==> src/rtl/cpu_pkg.sv <==
// cpu_pkg: shared definitions for the multi-cycle RV32I control path.
// Holds the FSM state encoding, the instruction classes the decoder
// reports, the ALU operation codes, the opcode values and the write-back
// source selects. It also provides the funct3/funct7 to ALU operation
// mapping that the decoder uses.
package cpu_pkg;

  // FSM states. The encoding is visible on state_o for debug.
  typedef enum logic [2:0] {
    FETCH  = 3'd0,
    DECODE = 3'd1,
    EXEC   = 3'd2,
    MEM    = 3'd3,
    WB     = 3'd4,
    TRAP   = 3'd5
  } state_t;

  // Instruction classes produced by the decoder.
  typedef enum logic [2:0] {
    CLS_ALU_R   = 3'd0,
    CLS_ALU_I   = 3'd1,
    CLS_LOAD    = 3'd2,
    CLS_STORE   = 3'd3,
    CLS_BRANCH  = 3'd4,
    CLS_JAL     = 3'd5,
    CLS_ILLEGAL = 3'd6
  } instr_class_t;

  // ALU operation codes.
  localparam logic [3:0] ALU_ADD  = 4'd0;
  localparam logic [3:0] ALU_SUB  = 4'd1;
  localparam logic [3:0] ALU_AND  = 4'd2;
  localparam logic [3:0] ALU_OR   = 4'd3;
  localparam logic [3:0] ALU_XOR  = 4'd4;
  localparam logic [3:0] ALU_SLT  = 4'd5;
  localparam logic [3:0] ALU_SLTU = 4'd6;
  localparam logic [3:0] ALU_SLL  = 4'd7;
  localparam logic [3:0] ALU_SRL  = 4'd8;
  localparam logic [3:0] ALU_SRA  = 4'd9;

  // Supported opcodes (IR[6:0]).
  localparam logic [6:0] OPC_OP     = 7'b0110011;
  localparam logic [6:0] OPC_OP_IMM = 7'b0010011;
  localparam logic [6:0] OPC_LOAD   = 7'b0000011;
  localparam logic [6:0] OPC_STORE  = 7'b0100011;
  localparam logic [6:0] OPC_BRANCH = 7'b1100011;
  localparam logic [6:0] OPC_JAL    = 7'b1101111;

  // Register-file write-back source selects.
  localparam logic [1:0] WB_ALU = 2'd0;
  localparam logic [1:0] WB_MEM = 2'd1;
  localparam logic [1:0] WB_PC4 = 2'd2;

  // Maps funct3/funct7_5 to an ALU operation. funct7_5 turns ADD into
  // SUB only for register-register instructions (there is no SUBI), but
  // turns SRL into SRA for both forms.
  function automatic logic [3:0] alu_op_decode(input logic [2:0] funct3,
                                               input logic       funct7_5,
                                               input logic       is_reg);
    logic [3:0] op;
    op = ALU_ADD;
    case (funct3)
      3'b000: op = (is_reg && funct7_5) ? ALU_SUB : ALU_ADD;
      3'b001: op = ALU_SLL;
      3'b010: op = ALU_SLT;
      3'b011: op = ALU_SLTU;
      3'b100: op = ALU_XOR;
      3'b101: op = funct7_5 ? ALU_SRA : ALU_SRL;
      3'b110: op = ALU_OR;
      3'b111: op = ALU_AND;
      default: op = ALU_ADD;
    endcase
    return op;
  endfunction

endpackage

==> src/rtl/multicycle_ctrl_decode.sv <==
// ctrl_decode: purely combinational instruction classifier.
// Ports:
//   opcode_i   - IR[6:0]
//   funct3_i   - IR[14:12]
//   funct7_5_i - IR[30]
//   cls_o      - instruction class
//   alu_op_o   - ALU operation for the execute phase
//   illegal_o  - instruction is not supported
module ctrl_decode
  import cpu_pkg::*;
#(
  parameter int OPC_W = 7
) (
  input  logic [OPC_W-1:0] opcode_i,
  input  logic [2:0]       funct3_i,
  input  logic             funct7_5_i,
  output instr_class_t     cls_o,
  output logic [3:0]       alu_op_o,
  output logic             illegal_o
);

  // Loads, stores and branches are only legal for the single funct3
  // value this core implements; everything else falls through to illegal.
  always_comb begin
    cls_o    = CLS_ILLEGAL;
    alu_op_o = ALU_ADD;
    case (opcode_i)
      OPC_OP: begin
        cls_o    = CLS_ALU_R;
        alu_op_o = alu_op_decode(funct3_i, funct7_5_i, 1'b1);
      end
      OPC_OP_IMM: begin
        cls_o    = CLS_ALU_I;
        alu_op_o = alu_op_decode(funct3_i, funct7_5_i, 1'b0);
      end
      OPC_LOAD: begin
        if (funct3_i == 3'b010) cls_o = CLS_LOAD;
      end
      OPC_STORE: begin
        if (funct3_i == 3'b010) cls_o = CLS_STORE;
      end
      OPC_BRANCH: begin
        if (funct3_i == 3'b000) cls_o = CLS_BRANCH;
        alu_op_o = ALU_SUB;
      end
      OPC_JAL: begin
        cls_o = CLS_JAL;
      end
      default: begin
        cls_o = CLS_ILLEGAL;
      end
    endcase
  end

  assign illegal_o = (cls_o == CLS_ILLEGAL);

endmodule

==> src/rtl/multicycle_ctrl.sv <==
// multicycle_ctrl: control FSM sequencing a shared RV32I datapath through
// FETCH/DECODE/EXEC/MEM/WB, with a sticky TRAP state for illegal
// instructions and a retired-instruction counter. Drives only enables
// and mux selects.
// Ports:
//   clk, rst                     - clock, synchronous active-low reset
//   opcode, funct3, funct7_5     - instruction register fields
//   alu_zero                     - ALU result is zero (branch compare)
//   imem_ready, dmem_ready       - memory handshake completions
//   imem_req, dmem_req, dmem_we  - memory requests
//   ir_we, pc_we, pc_sel         - IR/PC update controls
//   alu_src_a, alu_src_b, alu_op - ALU operand selects and operation
//   rf_we, wb_sel                - register-file write and source
//   retire, halted, instret      - retirement pulse, trap flag, counter
//   state_o                      - current FSM state for debug
module multicycle_ctrl
  import cpu_pkg::*;
#(
  parameter int OPC_W = 7,
  parameter int CNT_W = 32
) (
  input  logic             clk,
  input  logic             rst,
  input  logic [OPC_W-1:0] opcode,
  input  logic [2:0]       funct3,
  input  logic             funct7_5,
  input  logic             alu_zero,
  input  logic             imem_ready,
  input  logic             dmem_ready,
  output logic             imem_req,
  output logic             dmem_req,
  output logic             dmem_we,
  output logic             ir_we,
  output logic             pc_we,
  output logic             pc_sel,
  output logic             alu_src_a,
  output logic             alu_src_b,
  output logic [3:0]       alu_op,
  output logic             rf_we,
  output logic [1:0]       wb_sel,
  output logic             retire,
  output logic             halted,
  output logic [CNT_W-1:0] instret,
  output logic [2:0]       state_o
);

  state_t       state_q, state_d;
  logic [CNT_W-1:0] instret_q, instret_d;

  instr_class_t cls;
  logic [3:0]   dec_alu_op;
  logic         illegal;

  ctrl_decode #(
    .OPC_W(OPC_W)
  ) u_decode (
    .opcode_i  (opcode),
    .funct3_i  (funct3),
    .funct7_5_i(funct7_5),
    .cls_o     (cls),
    .alu_op_o  (dec_alu_op),
    .illegal_o (illegal)
  );

  // Next state and all outputs from the current state plus the decoded IR.
  // There is no ALU result register, so the ALU operands/operation are
  // kept driven in MEM (address) and WB (result being written back).
  always_comb begin
    state_d   = state_q;
    imem_req  = 1'b0;
    dmem_req  = 1'b0;
    dmem_we   = 1'b0;
    ir_we     = 1'b0;
    pc_we     = 1'b0;
    pc_sel    = 1'b0;
    alu_src_a = 1'b0;
    alu_src_b = 1'b0;
    alu_op    = ALU_ADD;
    rf_we     = 1'b0;
    wb_sel    = WB_ALU;
    retire    = 1'b0;
    halted    = 1'b0;
    case (state_q)
      FETCH: begin
        imem_req = 1'b1;
        if (imem_ready) begin
          ir_we   = 1'b1;
          state_d = DECODE;
        end
      end
      DECODE: begin
        state_d = illegal ? TRAP : EXEC;
      end
      EXEC: begin
        case (cls)
          CLS_ALU_R, CLS_ALU_I: begin
            alu_op    = dec_alu_op;
            alu_src_b = (cls == CLS_ALU_I);
            state_d   = WB;
          end
          CLS_LOAD, CLS_STORE: begin
            alu_op    = ALU_ADD;
            alu_src_b = 1'b1;
            state_d   = MEM;
          end
          CLS_BRANCH: begin
            alu_op  = ALU_SUB;
            pc_we   = 1'b1;
            pc_sel  = alu_zero;
            retire  = 1'b1;
            state_d = FETCH;
          end
          CLS_JAL: begin
            state_d = WB;
          end
          default: begin
            state_d = TRAP;
          end
        endcase
      end
      MEM: begin
        alu_op    = ALU_ADD;
        alu_src_b = 1'b1;
        dmem_req  = 1'b1;
        dmem_we   = (cls == CLS_STORE);
        if (dmem_ready) begin
          if (cls == CLS_STORE) begin
            pc_we   = 1'b1;
            retire  = 1'b1;
            state_d = FETCH;
          end else begin
            state_d = WB;
          end
        end
      end
      WB: begin
        rf_we   = 1'b1;
        pc_we   = 1'b1;
        retire  = 1'b1;
        state_d = FETCH;
        case (cls)
          CLS_LOAD: wb_sel = WB_MEM;
          CLS_JAL: begin
            wb_sel = WB_PC4;
            pc_sel = 1'b1;
          end
          default: begin
            wb_sel    = WB_ALU;
            alu_op    = dec_alu_op;
            alu_src_b = (cls == CLS_ALU_I);
          end
        endcase
      end
      TRAP: begin
        halted = 1'b1;
      end
      default: begin
        state_d = FETCH;
      end
    endcase
  end

  // The counter simply wraps at its width.
  assign instret_d = retire ? instret_q + CNT_W'(1) : instret_q;

  // Only the state and the retire counter are registered.
  always_ff @(posedge clk) begin
    if (!rst) begin
      state_q   <= FETCH;
      instret_q <= '0;
    end else begin
      state_q   <= state_d;
      instret_q <= instret_d;
    end
  end

  assign state_o = state_q;
  assign instret = instret_q;

endmodule
==> config.mk <==
export PLATFORM = ihp-sg13g2
export DESIGN_NAME = multicycle_ctrl
export DESIGN_NICKNAME = d
export VERILOG_FILES = /design/src/rtl/cpu_pkg.sv /design/src/rtl/multicycle_ctrl_decode.sv /design/src/rtl/multicycle_ctrl.sv
export SDC_FILE = /design/constraint.sdc
export NUM_CORES = 1
export LEC_CHECK = 0
export BUFFER_PORTS_ARGS = -buffer_cell sg13g2_buf_2
export CAP_MARGIN = 25
export CORE_MARGIN = 18
export CORE_UTILIZATION = 56
export CTS_CLUSTER_DIAMETER = 200
export DETAILED_ROUTE_END_ITERATION = 8
export HOLD_SLACK_MARGIN = 0.08
export MAX_ROUTING_LAYER = Metal4
export PLACE_DENSITY = 0.82
export SLEW_MARGIN = 5
export SYNTH_ARGS = -nofsm -noshare
export SYNTH_HDL_FRONTEND = slang
export SYNTH_SLANG_ARGS = --single-unit
==> constraint.sdc <==
create_clock -name clk -period 1.55 [get_ports clk]
set_input_delay 0.0775 -clock clk [delete_from_list [all_inputs] [get_ports clk]]
set_output_delay 0.0775 -clock clk [all_outputs]
set_load 0.02 [all_outputs]
==> ihp-sg13g2_excerpts/config.mk <==
# From ihp-sg13g2/config.mk (excerpt)
# A value set with ?= is a default, which the design's own settings replace.
export DONT_USE_CELLS += \
sg13g2_lgcp_1 \
sg13g2_sighold \
sg13g2_slgcp_1 \
sg13g2_dfrbp_2
export IO_PLACER_V ?= Metal2
export IO_PLACER_H ?= Metal3
export CORE_MARGIN ?= 17.5
export PLACE_DENSITY ?= 0.65
export MIN_ROUTING_LAYER    ?= Metal2
export MAX_ROUTING_LAYER    ?= Metal5
==> ihp-sg13g2_excerpts/tech.lef <==
# From ihp-sg13g2/lef/sg13g2_tech.lef (excerpt)
LAYER Metal1
  TYPE ROUTING ;
  DIRECTION HORIZONTAL ;
  PITCH 0.42 ;
  WIDTH 0.16 ;
END Metal1
LAYER Metal2
  TYPE ROUTING ;
  DIRECTION VERTICAL ;
  PITCH 0.48 ;
  WIDTH 0.20 ;
END Metal2
LAYER Metal3
  TYPE ROUTING ;
  DIRECTION HORIZONTAL ;
  PITCH 0.42 ;
  WIDTH 0.20 ;
END Metal3
LAYER Metal4
  TYPE ROUTING ;
  DIRECTION VERTICAL ;
  PITCH 0.48 ;
  WIDTH 0.20 ;
END Metal4
LAYER Metal5
  TYPE ROUTING ;
  DIRECTION HORIZONTAL ;
  PITCH 0.42 ;
  WIDTH 0.20 ;
END Metal5
# From ihp-sg13g2/lef/sg13g2_stdcell.lef (excerpt)
SITE CoreSite
  CLASS CORE ;
  SIZE 0.48 BY 3.78 ;
END CoreSite
==> ihp-sg13g2_excerpts/setRC.tcl <==
# From ihp-sg13g2/setRC.tcl (excerpt)
# Resistance in kohm and capacitance in pF, per um of wire. Final timing uses extracted values instead.
set_layer_rc -layer Metal2 -resistance 2.53519E-03 -capacitance 1.69121E-04
set_layer_rc -layer Metal3 -resistance 1.54329E-03 -capacitance 1.82832E-04
set_layer_rc -layer Metal4 -resistance 6.31424E-04 -capacitance 1.66454E-04
set_layer_rc -layer Metal5 -resistance 6.84051E-04 -capacitance 8.57431E-05
set_wire_rc -signal -resistance 2.07259E-03 -capacitance 1.73072E-04
set_wire_rc -clock -resistance 2.48603E-03 -capacitance 1.44812E-04
==> ihp-sg13g2_excerpts/cells.lib <==
/* Excerpt of the cell library that the flow read, with its values unchanged. It holds, for a
   selection of cell families, the type with the most instances after synthesis (run 1). It also
   covers part of the worst setup path after layout (run 1). Delay tables are given for some arcs of
   that path, cut to the rows and columns near its slews and loads. Where several tables fit an
   arc's edges, the slowest sets its delay; tables that set no delay on this path are left out. The
   other tables are samples, cut to their first index points. Other cells, attributes and tables are
   omitted. */
/* ihp-sg13g2/lib/sg13g2_stdcell_typ_1p20V_25C.lib */
library (sg13g2_stdcell_typ_1p20V_25C) {
  delay_model : table_lookup;
  capacitive_load_unit (1,pf);
  leakage_power_unit : "1pW";
  time_unit : "1ns";
  voltage_unit : "1V";
  nom_temperature : 25;
  nom_voltage : 1.2;
  operating_conditions (sg13g2_stdcell_typ_1p20V_25C) {
    process : 1;
    temperature : 25;
    voltage : 1.2;
  }
  power_lut_template (POWER_7x7ds1) {
    variable_1 : input_transition_time;
    variable_2 : total_output_net_capacitance;
  }
  lu_table_template (TIMING_DELAY_7x7ds1) {
    variable_1 : input_net_transition;
    variable_2 : total_output_net_capacitance;
  }
  power_lut_template (passive_POWER_7x1ds1) {
    variable_1 : input_transition_time;
  }
  cell (sg13g2_a21oi_1) {
    area : 9.072;
    pin (Y) {
      direction : "output";
      function : "!((A1*A2)+B1)";
      max_capacitance : 0.3;
      timing () {
        related_pin : "A2";
        timing_sense : negative_unate;
        timing_type : combinational;
        cell_rise (TIMING_DELAY_7x7ds1) {
          index_1 ("0.0186, 0.0966, 0.174");
          index_2 ("0.001, 0.0234");
          values ( \
            "0.0549455, 0.186451", \
            "0.0831245, 0.219637", \
            "0.100136, 0.247476" \
          );
        }
      }
    }
    pin (A1) {
      direction : "input";
      capacitance : 0.00301392;
    }
    pin (A2) {
      direction : "input";
      capacitance : 0.00304949;
    }
    pin (B1) {
      direction : "input";
      capacitance : 0.00287829;
    }
  }
  cell (sg13g2_and2_1) {
    area : 9.072;
    cell_leakage_power : 137.61;
    pin (X) {
      direction : "output";
      function : "(A*B)";
      max_capacitance : 0.3;
    }
    pin (A) {
      direction : "input";
      capacitance : 0.00254256;
    }
    pin (B) {
      direction : "input";
      capacitance : 0.00253612;
    }
  }
  cell (sg13g2_buf_2) {
    area : 9.072;
    pin (X) {
      direction : "output";
      function : "A";
      max_capacitance : 0.6;
      timing () {
        related_pin : "A";
        timing_sense : positive_unate;
        timing_type : combinational;
        cell_fall (TIMING_DELAY_7x7ds1) {
          index_1 ("0.0186, 0.0966");
          index_2 ("0.001, 0.0468");
          values ( \
            "0.0610477, 0.122568", \
            "0.0973287, 0.160149" \
          );
        }
      }
    }
    pin (A) {
      direction : "input";
      capacitance : 0.00261926;
    }
  }
  cell (sg13g2_dfrbpq_1) {
    area : 48.9888;
    cell_leakage_power : 510.516;
    pin (Q) {
      direction : "output";
      function : "IQ";
      max_capacitance : 0.3;
    }
    pin (CLK) {
      direction : "input";
      capacitance : 0.00276968;
      internal_power () {
        rise_power (passive_POWER_7x1ds1) {
          index_1 ("0.0186, 0.0966, 0.174");
          values ( \
            "0.0110468, 0.0106605, 0.0106869" \
          );
        }
      }
    }
    pin (D) {
      direction : "input";
      capacitance : 0.00141962;
    }
    pin (RESET_B) {
      direction : "input";
      capacitance : 0.00508666;
    }
    ff (IQ,IQN) {
      clear : "RESET_B'";
      clocked_on : "CLK";
      next_state : "D";
    }
  }
  cell (sg13g2_mux2_1) {
    area : 18.144;
    cell_leakage_power : 246.339;
    pin (X) {
      direction : "output";
      function : "(!S*A0)+(S*A1)";
      max_capacitance : 0.3;
      timing () {
        related_pin : "S";
        timing_sense : negative_unate;
        timing_type : combinational;
        when : "(A0 * !A1)";
        cell_fall (TIMING_DELAY_7x7ds1) {
          index_1 ("0.0966, 0.174, 0.3294");
          index_2 ("0.001, 0.0234, 0.039");
          values ( \
            "0.171992, 0.237997, 0.274246", \
            "0.193266, 0.259153, 0.295551", \
            "0.223782, 0.289763, 0.326061" \
          );
        }
      }
      internal_power () {
        related_pin : "S";
        rise_power (POWER_7x7ds1) {
          index_1 ("0.0186, 0.0966, 0.174");
          index_2 ("0.001, 0.0234");
          values ( \
            "0.00907677, 0.00945737", \
            "0.00898543, 0.00934673", \
            "0.00895423, 0.00924473" \
          );
        }
      }
    }
    pin (A0) {
      direction : "input";
      capacitance : 0.00278055;
    }
    pin (A1) {
      direction : "input";
      capacitance : 0.00288461;
    }
    pin (S) {
      direction : "input";
      capacitance : 0.00505031;
    }
  }
  cell (sg13g2_nand3b_1) {
    area : 12.7008;
    pin (Y) {
      direction : "output";
      function : "!(!A_N*B*C)";
      max_capacitance : 0.3;
      timing () {
        related_pin : "B";
        timing_sense : negative_unate;
        timing_type : combinational;
        cell_fall (TIMING_DELAY_7x7ds1) {
          index_1 ("0.0186, 0.0966");
          index_2 ("0.001, 0.0234, 0.039");
          values ( \
            "0.0562315, 0.19242, 0.285745", \
            "0.0810279, 0.225939, 0.319727" \
          );
        }
      }
    }
    pin (A_N) {
      direction : "input";
      capacitance : 0.00222256;
    }
    pin (B) {
      direction : "input";
      capacitance : 0.00297309;
    }
    pin (C) {
      direction : "input";
      capacitance : 0.00298984;
    }
  }
  cell (sg13g2_nor2_1) {
    area : 7.2576;
    cell_leakage_power : 82.9235;
    pin (Y) {
      direction : "output";
      function : "!(A+B)";
      max_capacitance : 0.3;
    }
    pin (A) {
      direction : "input";
      capacitance : 0.00304068;
    }
    pin (B) {
      direction : "input";
      capacitance : 0.00291906;
    }
  }
  cell (sg13g2_nor2_2) {
    area : 10.8864;
    pin (Y) {
      direction : "output";
      function : "!(A+B)";
      max_capacitance : 0.3;
      timing () {
        related_pin : "A";
        timing_sense : negative_unate;
        timing_type : combinational;
        cell_rise (TIMING_DELAY_7x7ds1) {
          index_1 ("0.0186, 0.0966, 0.174");
          index_2 ("0.001, 0.0234");
          values ( \
            "0.0393946, 0.106203", \
            "0.0627281, 0.136898", \
            "0.0745904, 0.16073" \
          );
        }
      }
    }
    pin (A) {
      direction : "input";
      capacitance : 0.00580332;
    }
    pin (B) {
      direction : "input";
      capacitance : 0.00560432;
    }
  }
}
# [The excerpt's cells in the synthesized netlist (run 1)]
[synth_cells_by_type] cell_type="nor2_1" count=41 total_area_um2=297.6
[synth_cells_by_type] cell_type="and2_1" count=36 total_area_um2=326.6
[synth_cells_by_type] cell_type="dfrbpq_1" count=35 total_area_um2=1714.6
[synth_cells_by_type] cell_type="mux2_1" count=26 total_area_um2=471.7
[synth_cells_by_type] cell_type="a21oi_1" count=26 total_area_um2=235.9
[synth_cells_by_type] cell_type="nand3b_1" count=4 total_area_um2=50.8
[synth_cells_by_type] cell_type="buf_2" count=2 total_area_um2=18.1
[synth_cells_by_type] cell_type="types not in the excerpt (30)" count=164 total_area_um2=1692.7
[synth_cells_by_type] cell_type="total" count=334 total_area_um2=4808.0

# [Cell delays on the worst setup path of the routed design (run 1)]
# Extracted parasitics: loads include the wires, and delays are computed at the effective capacitance, not at the whole load.
[layout_launch] kind="register -> register" launch_clock_arrival_ns=0.2195
[layout_path_arcs] cell_type="dfrbpq_1" arc="CLK -> Q" edges="rise -> rise" input_wire_delay_ns=0.0000 input_transition_ns=0.0404 fanout=4 load_pF=0.0162 cell_delay_ns=0.2112 t_out_ns=0.4307
[layout_path_arcs] cell_type="nand4_1" arc="B -> Y" edges="rise -> fall" input_wire_delay_ns=0.0002 input_transition_ns=0.0740 fanout=1 load_pF=0.0033 cell_delay_ns=0.1083 t_out_ns=0.5392
[layout_path_arcs] cell_type="buf_2" arc="A -> X" edges="fall -> fall" input_wire_delay_ns=0.0000 input_transition_ns=0.0812 fanout=2 load_pF=0.0169 cell_delay_ns=0.1117 t_out_ns=0.6509
[layout_path_arcs] cell_type="buf_2" arc="A -> X" edges="fall -> fall" input_wire_delay_ns=0.0004 input_transition_ns=0.0392 fanout=5 load_pF=0.0262 cell_delay_ns=0.1043 t_out_ns=0.7556
[layout_path_arcs] cell_type="nor2_2" arc="A -> Y" edges="fall -> rise" input_wire_delay_ns=0.0004 input_transition_ns=0.0522 fanout=3 load_pF=0.0142 cell_delay_ns=0.0904 t_out_ns=0.8465
[layout_path_arcs] cell_type="nand3b_1" arc="B -> Y" edges="rise -> fall" input_wire_delay_ns=0.0001 input_transition_ns=0.0880 fanout=1 load_pF=0.0036 cell_delay_ns=0.0948 t_out_ns=0.9414
[layout_path_arcs] cell_type="or4_1" arc="B -> X" edges="fall -> fall" input_wire_delay_ns=0.0000 input_transition_ns=0.0624 fanout=6 load_pF=0.0302 cell_delay_ns=0.3008 t_out_ns=1.2422
[layout_path_arcs] cell_type="a21oi_1" arc="A2 -> Y" edges="fall -> rise" input_wire_delay_ns=0.0008 input_transition_ns=0.1237 fanout=1 load_pF=0.0081 cell_delay_ns=0.1334 t_out_ns=1.3764
[layout_path_arcs] cell_type="mux2_1" arc="S -> X" edges="rise -> fall" input_wire_delay_ns=0.0001 input_transition_ns=0.0990 fanout=1 load_pF=0.0041 cell_delay_ns=0.1818 t_out_ns=1.5584
[layout_path_end] arrival_time_ns=1.5584 required_time_ns=1.6538 slack_ns=0.0954

==> results of run 1 <==
through the flow:
step / power [uW] / instance area (um2) / hold WS (ps)
after floorplan: 1384 / 5055 / 192.7
after global placement: 1454 / 5712 / 287.4
after detailed placement: 1460 / 5712 / 297.1
after CTS: 1904 / 5893 / 153.1
after global routing: 1966 / 5939 / 173.6
final: 1895 / 5939 / 163.3
cell type report:
class,count,area share
clock inverters,5,0.004583
repair buffers,112,0.1616
multi-input cells,263,0.4672
clock buffers,9,0.02200
inverters,13,0.01192
flip-flops and latches,35,0.2887
tie cells,36,0.04400
worst min path at each step:
stage | endpoint | cells after the start | slack [ps] | start
finish | state_o[1] | 4 | 160 | dmem_ready
global route | state_o[1] | 4 | 170 | dmem_ready
CTS | state_o[1] | 4 | 150 | dmem_ready
detailed placement | state_o[2] | 3 | 300 | imem_ready
global placement | state_o[2] | 3 | 290 | imem_ready
floorplan | state_o[2] | 2 | 190 | imem_ready
kinds of logic (layout without fill, tap and decap cells):
kind of cell | after synthesis | after routing | share of synthesized area
muxes | 26 | 26 | 0.09812
xor gates and xnor gates | 1 | 1 | 0.003019
AOI/OAI and AO/OA | 60 | 60 | 0.1328
buffers and inverters | 34 | 139 | 0.06717
DFF | 35 | 35 | 0.3566
and+or+nand+nor | 176 | 176 | 0.3393
other | 2 | 36 | 0.003019
worst max-delay path: stages, from the launching register on:
cell,delay (ps)
dfrbpq_1,210
nand4_1,110
buf_2,110
buf_2,100
nor2_2,90
nand3b_1,90
or4_1,300
a21oi_1,130
mux2_1,180
repair_timing:
| action | in CTS | in global routing |
|---|---|---|
| hold endpoints to repair | 1 | 0 |
| setup buffers | 0 | 4 |
| hold buffers | 1 | 0 |
| pin swaps | 0 | 4 |
| resized for setup | 1 | 4 |
| setup endpoints to repair | 3 | 18 |
state kept, by name, summed over array words and instances, names as in the netlist:
register  count
instret      32
state_o       3
layout by cell type (no fill, tap or decap), types with 2 or more instances in the layout:
cell type,instances
a21o_1,8
nor2b_1,6
buf_4,10
a22oi_1,3
nor2_1,40
or3_1,3
o21ai_1,12
dfrbpq_1,35
mux2_1,26
buf_2,72
nand4_1,9
buf_1,38
tiehi,35
a221oi_1,3
nor4_1,4
or2_1,5
and4_1,4
nand2_1,17
nor3_2,3
and2_1,36
a21oi_2,8
or4_1,6
nand3b_1,4
nand3_1,18
a21oi_1,26
nand2b_1,3
inv_1,18
nor2b_2,2
nor3_1,11
power groups by stage:
| stage | clock network (uW) | registers [uW] | logic (uW) |
|---|---|---|---|
| global route | 496 | 1250 | 223 |
| floorplan | 0 | 1270 | 112 |
| detailed placement | 0 | 1260 | 198 |
| CTS | 457 | 1250 | 200 |
| global placement | 0 | 1260 | 192 |
| finish | 446 | 1250 | 201 |
layer usage:
metal / up-vias / global-route usage / wire, um
Metal5: - / - / 0
Metal4: 0 / 0 / 219
Metal3: 52 / 0.1242 / 4159
Metal2: 1185 / 0.2253 / 5572
Metal1: 1430 / - / -
cells in the mapped netlist:
library cell   count
o21ai_1           12
nor4_2             1
or2_2              1
nor2_1            41
and3_2             1
mux2_1            26
buf_1             10
a22oi_1            3
nor3_1            13
nor2b_1            6
nor3_2             1
and4_1             4
xor2_1             1
nand2_1           17
tielo              1
dfrbpq_1          35
nand3_1           18
and2_1            36
a221oi_1           3
or4_1              6
a21oi_1           26
a21oi_2            8
and3_1             1
nand3b_1           4
tiehi              1
buf_2              2
nor4_1             4
dlygate4sd2_1      2
nand4_1            9
or3_1              3
nor2b_2            2
buf_16             1
a21o_1             8
inv_1             13
or2_1              5
buf_4              6
nand2b_1           3
==> flow_summary_export.csv, run 1 <==
group,metric,value,unit
run_status,status,"finished clean",
global_route,grt_pass1_vias,2651,
timing,rsz0062_at_grt,"false",
global_route,grt_max_degree,9,
power,p_per_area,319.1,nW/um2
worst_setup_path,crit_start,"instret[2]",
final_layout,drive_above_1_share,0.2093,
synthesis,ys_seq_elements,35,
worst_setup_path,arrival,1560,ps
placement,dp.cells,454,
drt,wl,9950,um
worst_hold_path,worstHoldPathType,"input pin to register",
global_route,grt_first_pass_wirelength,15890,um
timing,drv_fanout,0,
final_layout,stdcell_count,473,
timing,slew_headroom,0.8719,
floorplan,io_pins,68,
power,p_clk_frac,0.235,
worst_setup_path,timing.rr.end,"instret[13]",
synthesis,ys_seq_area_frac,0.3566,
synthesis,yosys.area.top_type_share,0.3566,
drt,drt_iter0_drc,157,
drt,drc,0,
power,p_switching,357.6,uW
power,p_leak,0.1780,uW
worst_setup_path,timing.rr.start,"instret[2]",
timing,setup_viol,0,
final_layout,fillers,432,
placement,hpwl,7877,um
clock_network,cts_tree,"done",
clock_network,clk_pin_slew_worst_paths,40,ps
drt,antenna_left,0,
final_layout,final_nets,486,
timing,hold_viol,0,
worst_setup_path,crit_fanout,6,
worst_setup_path,startpoint_type,"register",
worst_setup_path,crit_end,"instret[13]",
final_layout,areaGrowthSynthToFinish,23.51,%
timing,fin_crit_sh,0.9384,
global_route,grtUsageTotal,0.1172,
final_layout,multi_input_area,2774,um2
clock_network,numCtsBuffers,9,
timing,slew_viol_final,0,
timing,worstMarginPinSlew,321.1,ps
clock_network,htreeDepth,3,
synthesis,synth_area,4808,um2
clock_network,clock_path_buffers,2,
placement,place_ws,36.76,ps
timing,min_period,1455,ps
floorplan,core,8361,um2
clock_network,clock_latency,220,ps
drt,vias_per_cell,5.638,
synthesis,synth_cells,334,
timing,max_freq,687.5,MHz
worst_setup_path,critPathCaptureType,"register",
final_layout,fin_util,0.7103,
floorplan,die_x,128.7,um
power,p_int,1537,uW
synthesis,syn_area_per_cell,14.40,um2
job,cap_violations,0,
floorplan,start_util,0.5751,
timing,finClkSkew,3.761,ps
worst_setup_path,r2r_cells,8,
clock_network,cts_root_buffer,"buf_4",
worst_setup_path,worstPathRequired,1650,ps
power,seqPwrFrac,0.658,
drt,drtPass1Iterations,4,
floorplan,rows,24,
synthesis,ys.warnings.count,1,
synthesis,synth.distinct_cells,37,
floorplan,die_y,128.7,um
drt,wl_per_cell,21.04,um
floorplan,taps,0,
power,ir_worst_vdd,2225,uV
power,switching_share,0.1887,
worst_setup_path,crit_type,"register to register",
timing,tns,0,ps
global_route,antenna_found_initial,0,
timing,setup_ws,95.40,ps
worst_setup_path,ff2ff_setup_slack,100,ps
synthesis,yosysTopAreaCell,"dfrbpq_1",
final_layout,insertedDiodeCount,0,
clock_network,cts.sinks,35,
power,comb_power_share,0.106,
global_route,grt.overflow.total,0,
placement,gp_congestion,0.6033,
floorplan,die_area,16550,um2
placement,port_buffers,66,
final_layout,regArea,1715,um2
synthesis,synth_area_leaders,"dfrbpq_1 36%, mux2_1 9.8%, and2_1 6.8%",
drt,vias,2667,
(Power assumes the default switching activity.)
==> inputs of run 2 (changes only) <==
- CORE_UTILIZATION: 56 -> 30
- PLACE_DENSITY: 0.82 -> not set
==> flow_summary_export.csv, run 2 (same netlist as run 1, synthesis figures left out) <==
group,metric,value,unit
run_status,status,"finished clean",
power,p_leak,0.6235,uW
clock_network,clock_path_buffers,2,
timing,slew_headroom,0.8497,
placement,gp_congestion,0.6061,
timing,worstMarginPinSlew,376.9,ps
worst_setup_path,arrival,1530,ps
final_layout,insertedDiodeCount,0,
floorplan,core,15750,um2
global_route,grt_use_metal3,0.08390,
timing,min_period,1416,ps
global_route,grtUsageTotal,0.07709,
timing,tns,0,ps
drt,vias,2582,
power,ir_worst_vdd,4344,uV
clock_network,clk_pin_slew_worst_paths,40,ps
floorplan,taps,0,
floorplan,die_y,162.6,um
timing,rsz0062_at_grt,"false",
final_layout,regArea,1715,um2
drt,drc,0,
final_layout,design_area,5984,um2
clock_network,htreeDepth,3,
timing,slew_viol_final,0,
final_layout,layout_common_cells,"68 x buf_2, 44 x buf_1, 40 x nor2_1",
final_layout,fillers,1067,
clock_network,numCtsBuffers,9,
floorplan,die_area,26440,um2
worst_hold_path,worstHoldPathType,"input pin to register",
final_layout,fin_util,0.3800,
global_route,metal4_usage,0,
worst_setup_path,critPathCaptureType,"register",
worst_setup_path,r2r_cells,7,
worst_hold_path,holdPathStages,3,
floorplan,rows,33,
drt,wl_per_cell,22.21,um
worst_setup_path,crit_fanout,7,
timing,finClkSkew,4.885,ps
clock_network,cts_root_buffer,"buf_4",
placement,port_buffers,66,
drt,vias_per_cell,5.413,
final_layout,final_nets,490,
timing,hold_viol,0,
timing,drv_fanout,0,
final_layout,multi_input_area,2774,um2
global_route,antenna_found_initial,0,
drt,wl,10600,um
floorplan,io_pins,68,
global_route,grt_first_pass_wirelength,17030,um
global_route,busiest_layer,"Metal2",
timing,fin_crit_sh,0.9136,
placement,post_dp_cell_area,5768,um2
power,p_per_area,316.4,nW/um2
global_route,grtUsagemetal2,0.1453,
final_layout,drive_above_1_share,0.2034,
floorplan,start_util,0.3053,
placement,hpwl,8574,um
worst_setup_path,crit_type,"register to register",
clock_network,cts_tree,"done",
clock_network,cts.sinks,35,
final_layout,areaGrowthSynthToFinish,24.45,%
drt,drtPass1Iterations,4,
final_layout,largest_reg_flops,32,
global_route,grt.overflow.total,0,
drt,antenna_left,0,
worst_setup_path,worstPathRequired,1660,ps
clock_network,clock_latency,230,ps
global_route,grt_max_degree,9,
floorplan,die_x,162.6,um
drt,drt_iter0_drc,114,
job,cap_violations,0,
final_layout,final_common_cell,"buf_2",
timing,setup_viol,0,
timing,max_freq,706.2,MHz
worst_setup_path,startpoint_type,"register",
global_route,grt_pass1_vias,2698,
-- run 2: cell types whose count changed in the layout (fill, tap and decap cells not counted), sizes merged --
cell	change
buf	+4
-- run 2: cell type report --
| cell class | instances | area share |
|---|---|---|
| tie | 36 | 0.04366 |
| sequential | 35 | 0.2865 |
| inverter | 13 | 0.01183 |
| clock buffer | 9 | 0.02183 |
| timing repair buffer | 116 | 0.1680 |
| multi-input combinational | 263 | 0.4636 |
| clock inverter | 5 | 0.004548 |
-- run 2: path summary, 6_finish.rpt --
path,startpoint,end,slack [ps]
setup / recovery,instret[13],instret[20],130
hold / removal,rst,instret[16],160
setup reg to reg,instret[13],instret[20],130
hold reg to reg,instret[31],instret[31],390
-- run 2: critical path, cell delays in order, from the launching register on --
cell and delay [ps]:
dfrbpq_1 190, nand4_1 210, nor3_2 140, nand3_1 110, or4_1 200, buf_1 160
a21oi_1 130, mux2_1 170
-- run 2: layer usage --
| layer | routed length [um] | vias to the layer above |
|---|---|---|
| Metal1 | - | 1439 |
| Metal2 | 5985 | 1112 |
| Metal3 | 4457 | 31 |
| Metal4 | 152 | 0 |
| Metal5 | 0 | - |
-- run 2: where the power goes --
group	total (uW)	internal [uW]	switching, uW
registers	1240	1240	6.41
logic	208	80.3	128
clock network	441	222	218
-- run 2: what timing repair did --
action	4_1_cts	5_1_grt
hold buffers	1	0
setup buffers	0	2
resized for setup	0	4
setup endpoints to repair	0	13
endpoints found under the hold margin	1	0
-- run 2: per-stage QoR --
step | cells | power, uW | setup WS (ps) | hold WS [ps]
2_1_floorplan | 368 | 1384 | 49.95 | 192.7
3_3_place_gp | 460 | 1461 | 73.20 | 288.1
3_5_place_dp | 460 | 1465 | 45.63 | 293.3
4_1_cts | 475 | 1905 | 59.94 | 152.7
5_1_grt | 477 | 1970 | 2.663 | 151.8
6_report | 477 | 1893 | 133.9 | 160.9
==> inputs of run 3 (changes only) <==
==> constraint.sdc (replaced) <==
create_clock -name clk -period 1.55 [get_ports clk]
set_input_delay 0.31 -clock clk [delete_from_list [all_inputs] [get_ports clk]]
set_output_delay 0.31 -clock clk [all_outputs]
set_load 0.02 [all_outputs]
==> flow_summary_export.csv, run 3 (same netlist as run 1, synthesis figures left out) <==
group,metric,value,unit
clock_network,cts_tree,"done",
floorplan,rows,33,
floorplan,taps,0,
worst_setup_path,arrival,1260,ps
placement,dp.cells,491,
final_layout,final_common_cell,"buf_1",
drt,vias,2855,
timing,worstMarginPinSlew,185.6,ps
timing,setup_ws,-23.96,ps
clock_network,cts.sinks,35,
worst_setup_path,ff2ff_setup_slack,70,ps
drt,wl,11610,um
clock_network,numCtsBuffers,9,
worst_hold_path,holdPathStages,3,
placement,post_dp_cell_area,6042,um2
worst_setup_path,r2r_cells,10,
final_layout,drive_above_1_share,0.2595,
clock_network,clock_path_buffers,2,
floorplan,start_util,0.3053,
worst_setup_path,worstPathRequired,1240,ps
timing,fin_crit_sh,1.015,
worst_hold_path,min_to,"state_o[2]",
global_route,grtUsageTotal,0.08122,
power,p_leak,0.5935,uW
run_status,violations,"negative setup slack",
drt,antenna_left,0,
drt,drc,0,
placement,place_ws,-80.55,ps
timing,max_freq,635.3,MHz
timing,slew_headroom,0.9260,
drt,wl_per_cell,21.99,um
run_status,status,"finished with violations",
worst_hold_path,hold_start,"imem_ready",
power,p_per_area,291.2,nW/um2
timing,hold_viol,0,
final_layout,insertedDiodeCount,0,
placement,port_buffers,66,
timing,finClkSkew,11.04,ps
drt,drtPass1Iterations,4,
floorplan,io_pins,68,
job,cap_violations,0,
global_route,grt_max_degree,9,
final_layout,design_area,6697,um2
global_route,grt.overflow.total,0,
floorplan,core,15750,um2
timing,drv_fanout,0,
timing,slew_viol_final,0,
final_layout,areaGrowthSynthToFinish,39.28,%
floorplan,die_area,26440,um2
timing,rsz0062_at_grt,"true",
drt,drt_iter0_drc,141,
clock_network,htreeDepth,3,
worst_setup_path,crit_type,"input pin to primary output",
timing,setup_viol,1,
clock_network,clock_latency,230,ps
global_route,grt_first_pass_wirelength,17760,um
final_layout,final_nets,541,
floorplan,die_y,162.6,um
worst_setup_path,startpoint_type,"input pin",
clock_network,cts_root_buffer,"buf_4",
placement,hpwl,8865,um
global_route,antenna_found_initial,0,
worst_setup_path,crit_fanout,3,
worst_setup_path,critPathCaptureType,"primary output",
timing,min_period,1574,ps
final_layout,largest_reg_flops,32,
worst_setup_path,timing.rr.start,"state_o[1]",
drt,vias_per_cell,5.407,
worst_setup_path,timing.rr.end,"instret[29]",
clock_network,clk_pin_slew_worst_paths,50,ps
global_route,grt_pass1_vias,2839,
placement,gp_congestion,0.6096,
worst_hold_path,worstHoldPathType,"input pin to register",
floorplan,die_x,162.6,um
power,ir_worst_vdd,5132,uV
final_layout,stdcell_count,528,
final_layout,layout_common_cells,"76 x buf_1, 74 x buf_2, 36 x nor2_1, 36 x and2_1, 35 x tiehi",
-- run 3: worst max-delay path: stages --
cell and delay (ps):
buf_16 60, or2_2 130, buf_2 90, or3_1 150, buf_2 90, or2_1 120
nor2_2 50, o21ai_1 70, o21ai_1 60, buf_2 130
-- run 3: layout make-up --
type	instances	area (um2)
clock inverters	5	27.22
clock buffers	9	130.6
inverters	13	70.76
flip-flops and latches	35	1724
repair buffers	167	1635
multi-input cells	263	2849
fillers	1014	9050
tie cells	36	261.3
-- run 3: worst max path at each step --
stage	startpoint	end	cells after the start	slack, ps
3_5_place_dp	opcode[2]	instret[21]	8	-80
5_1_grt	state_o[2]	alu_src_b	6	-100
3_3_place_gp	opcode[2]	instret[22]	8	-60
2_1_floorplan	opcode[2]	retire	7	30
6_report	opcode[2]	alu_src_b	10	-20
4_1_cts	opcode[3]	alu_src_b	10	-10
-- run 3: stage by stage --
| step | total power (uW) | TNS, ps | utilization | hold slack [ps] |
|---|---|---|---|---|
| 4_1_cts | 1942 | -14.60 | 0.4029 | 272.1 |
| 6_report | 1950 | -23.96 | 0.4253 | 285.3 |
| 2_1_floorplan | 1387 | 0 | - | 380.4 |
| 3_3_place_gp | 1476 | -1177 | 0.3837 | 366.1 |
| 3_5_place_dp | 1481 | -1852 | 0.3837 | 381.0 |
| 5_1_grt | 2043 | -396.7 | 0.4253 | 274.4 |
-- run 3: power breakdown --
group	total, uW	internal, uW	switching, uW
sequential	1250	1240	10.5
clock	450	222	227
combinational	252	116	136
-- run 3: timing repair --
action / CTS / global route
hold buffers: 0 / 0
pin swaps: 9 / 23
setup endpoints to repair: 6 / 28
setup buffers: 6 / 17
gates cloned: 0 / 0
gates resized for setup: 11 / 33
-- run 3: per-layer routing --
metal | vias up | GRT usage | wire length (um)
Metal2 | 1249 | 0.1502 | 6553
Metal3 | 65 | 0.08948 | 4675
Metal4 | 0 | 0.001552 | 381
Metal5 | - | - | 0
Metal1 | 1541 | - | -
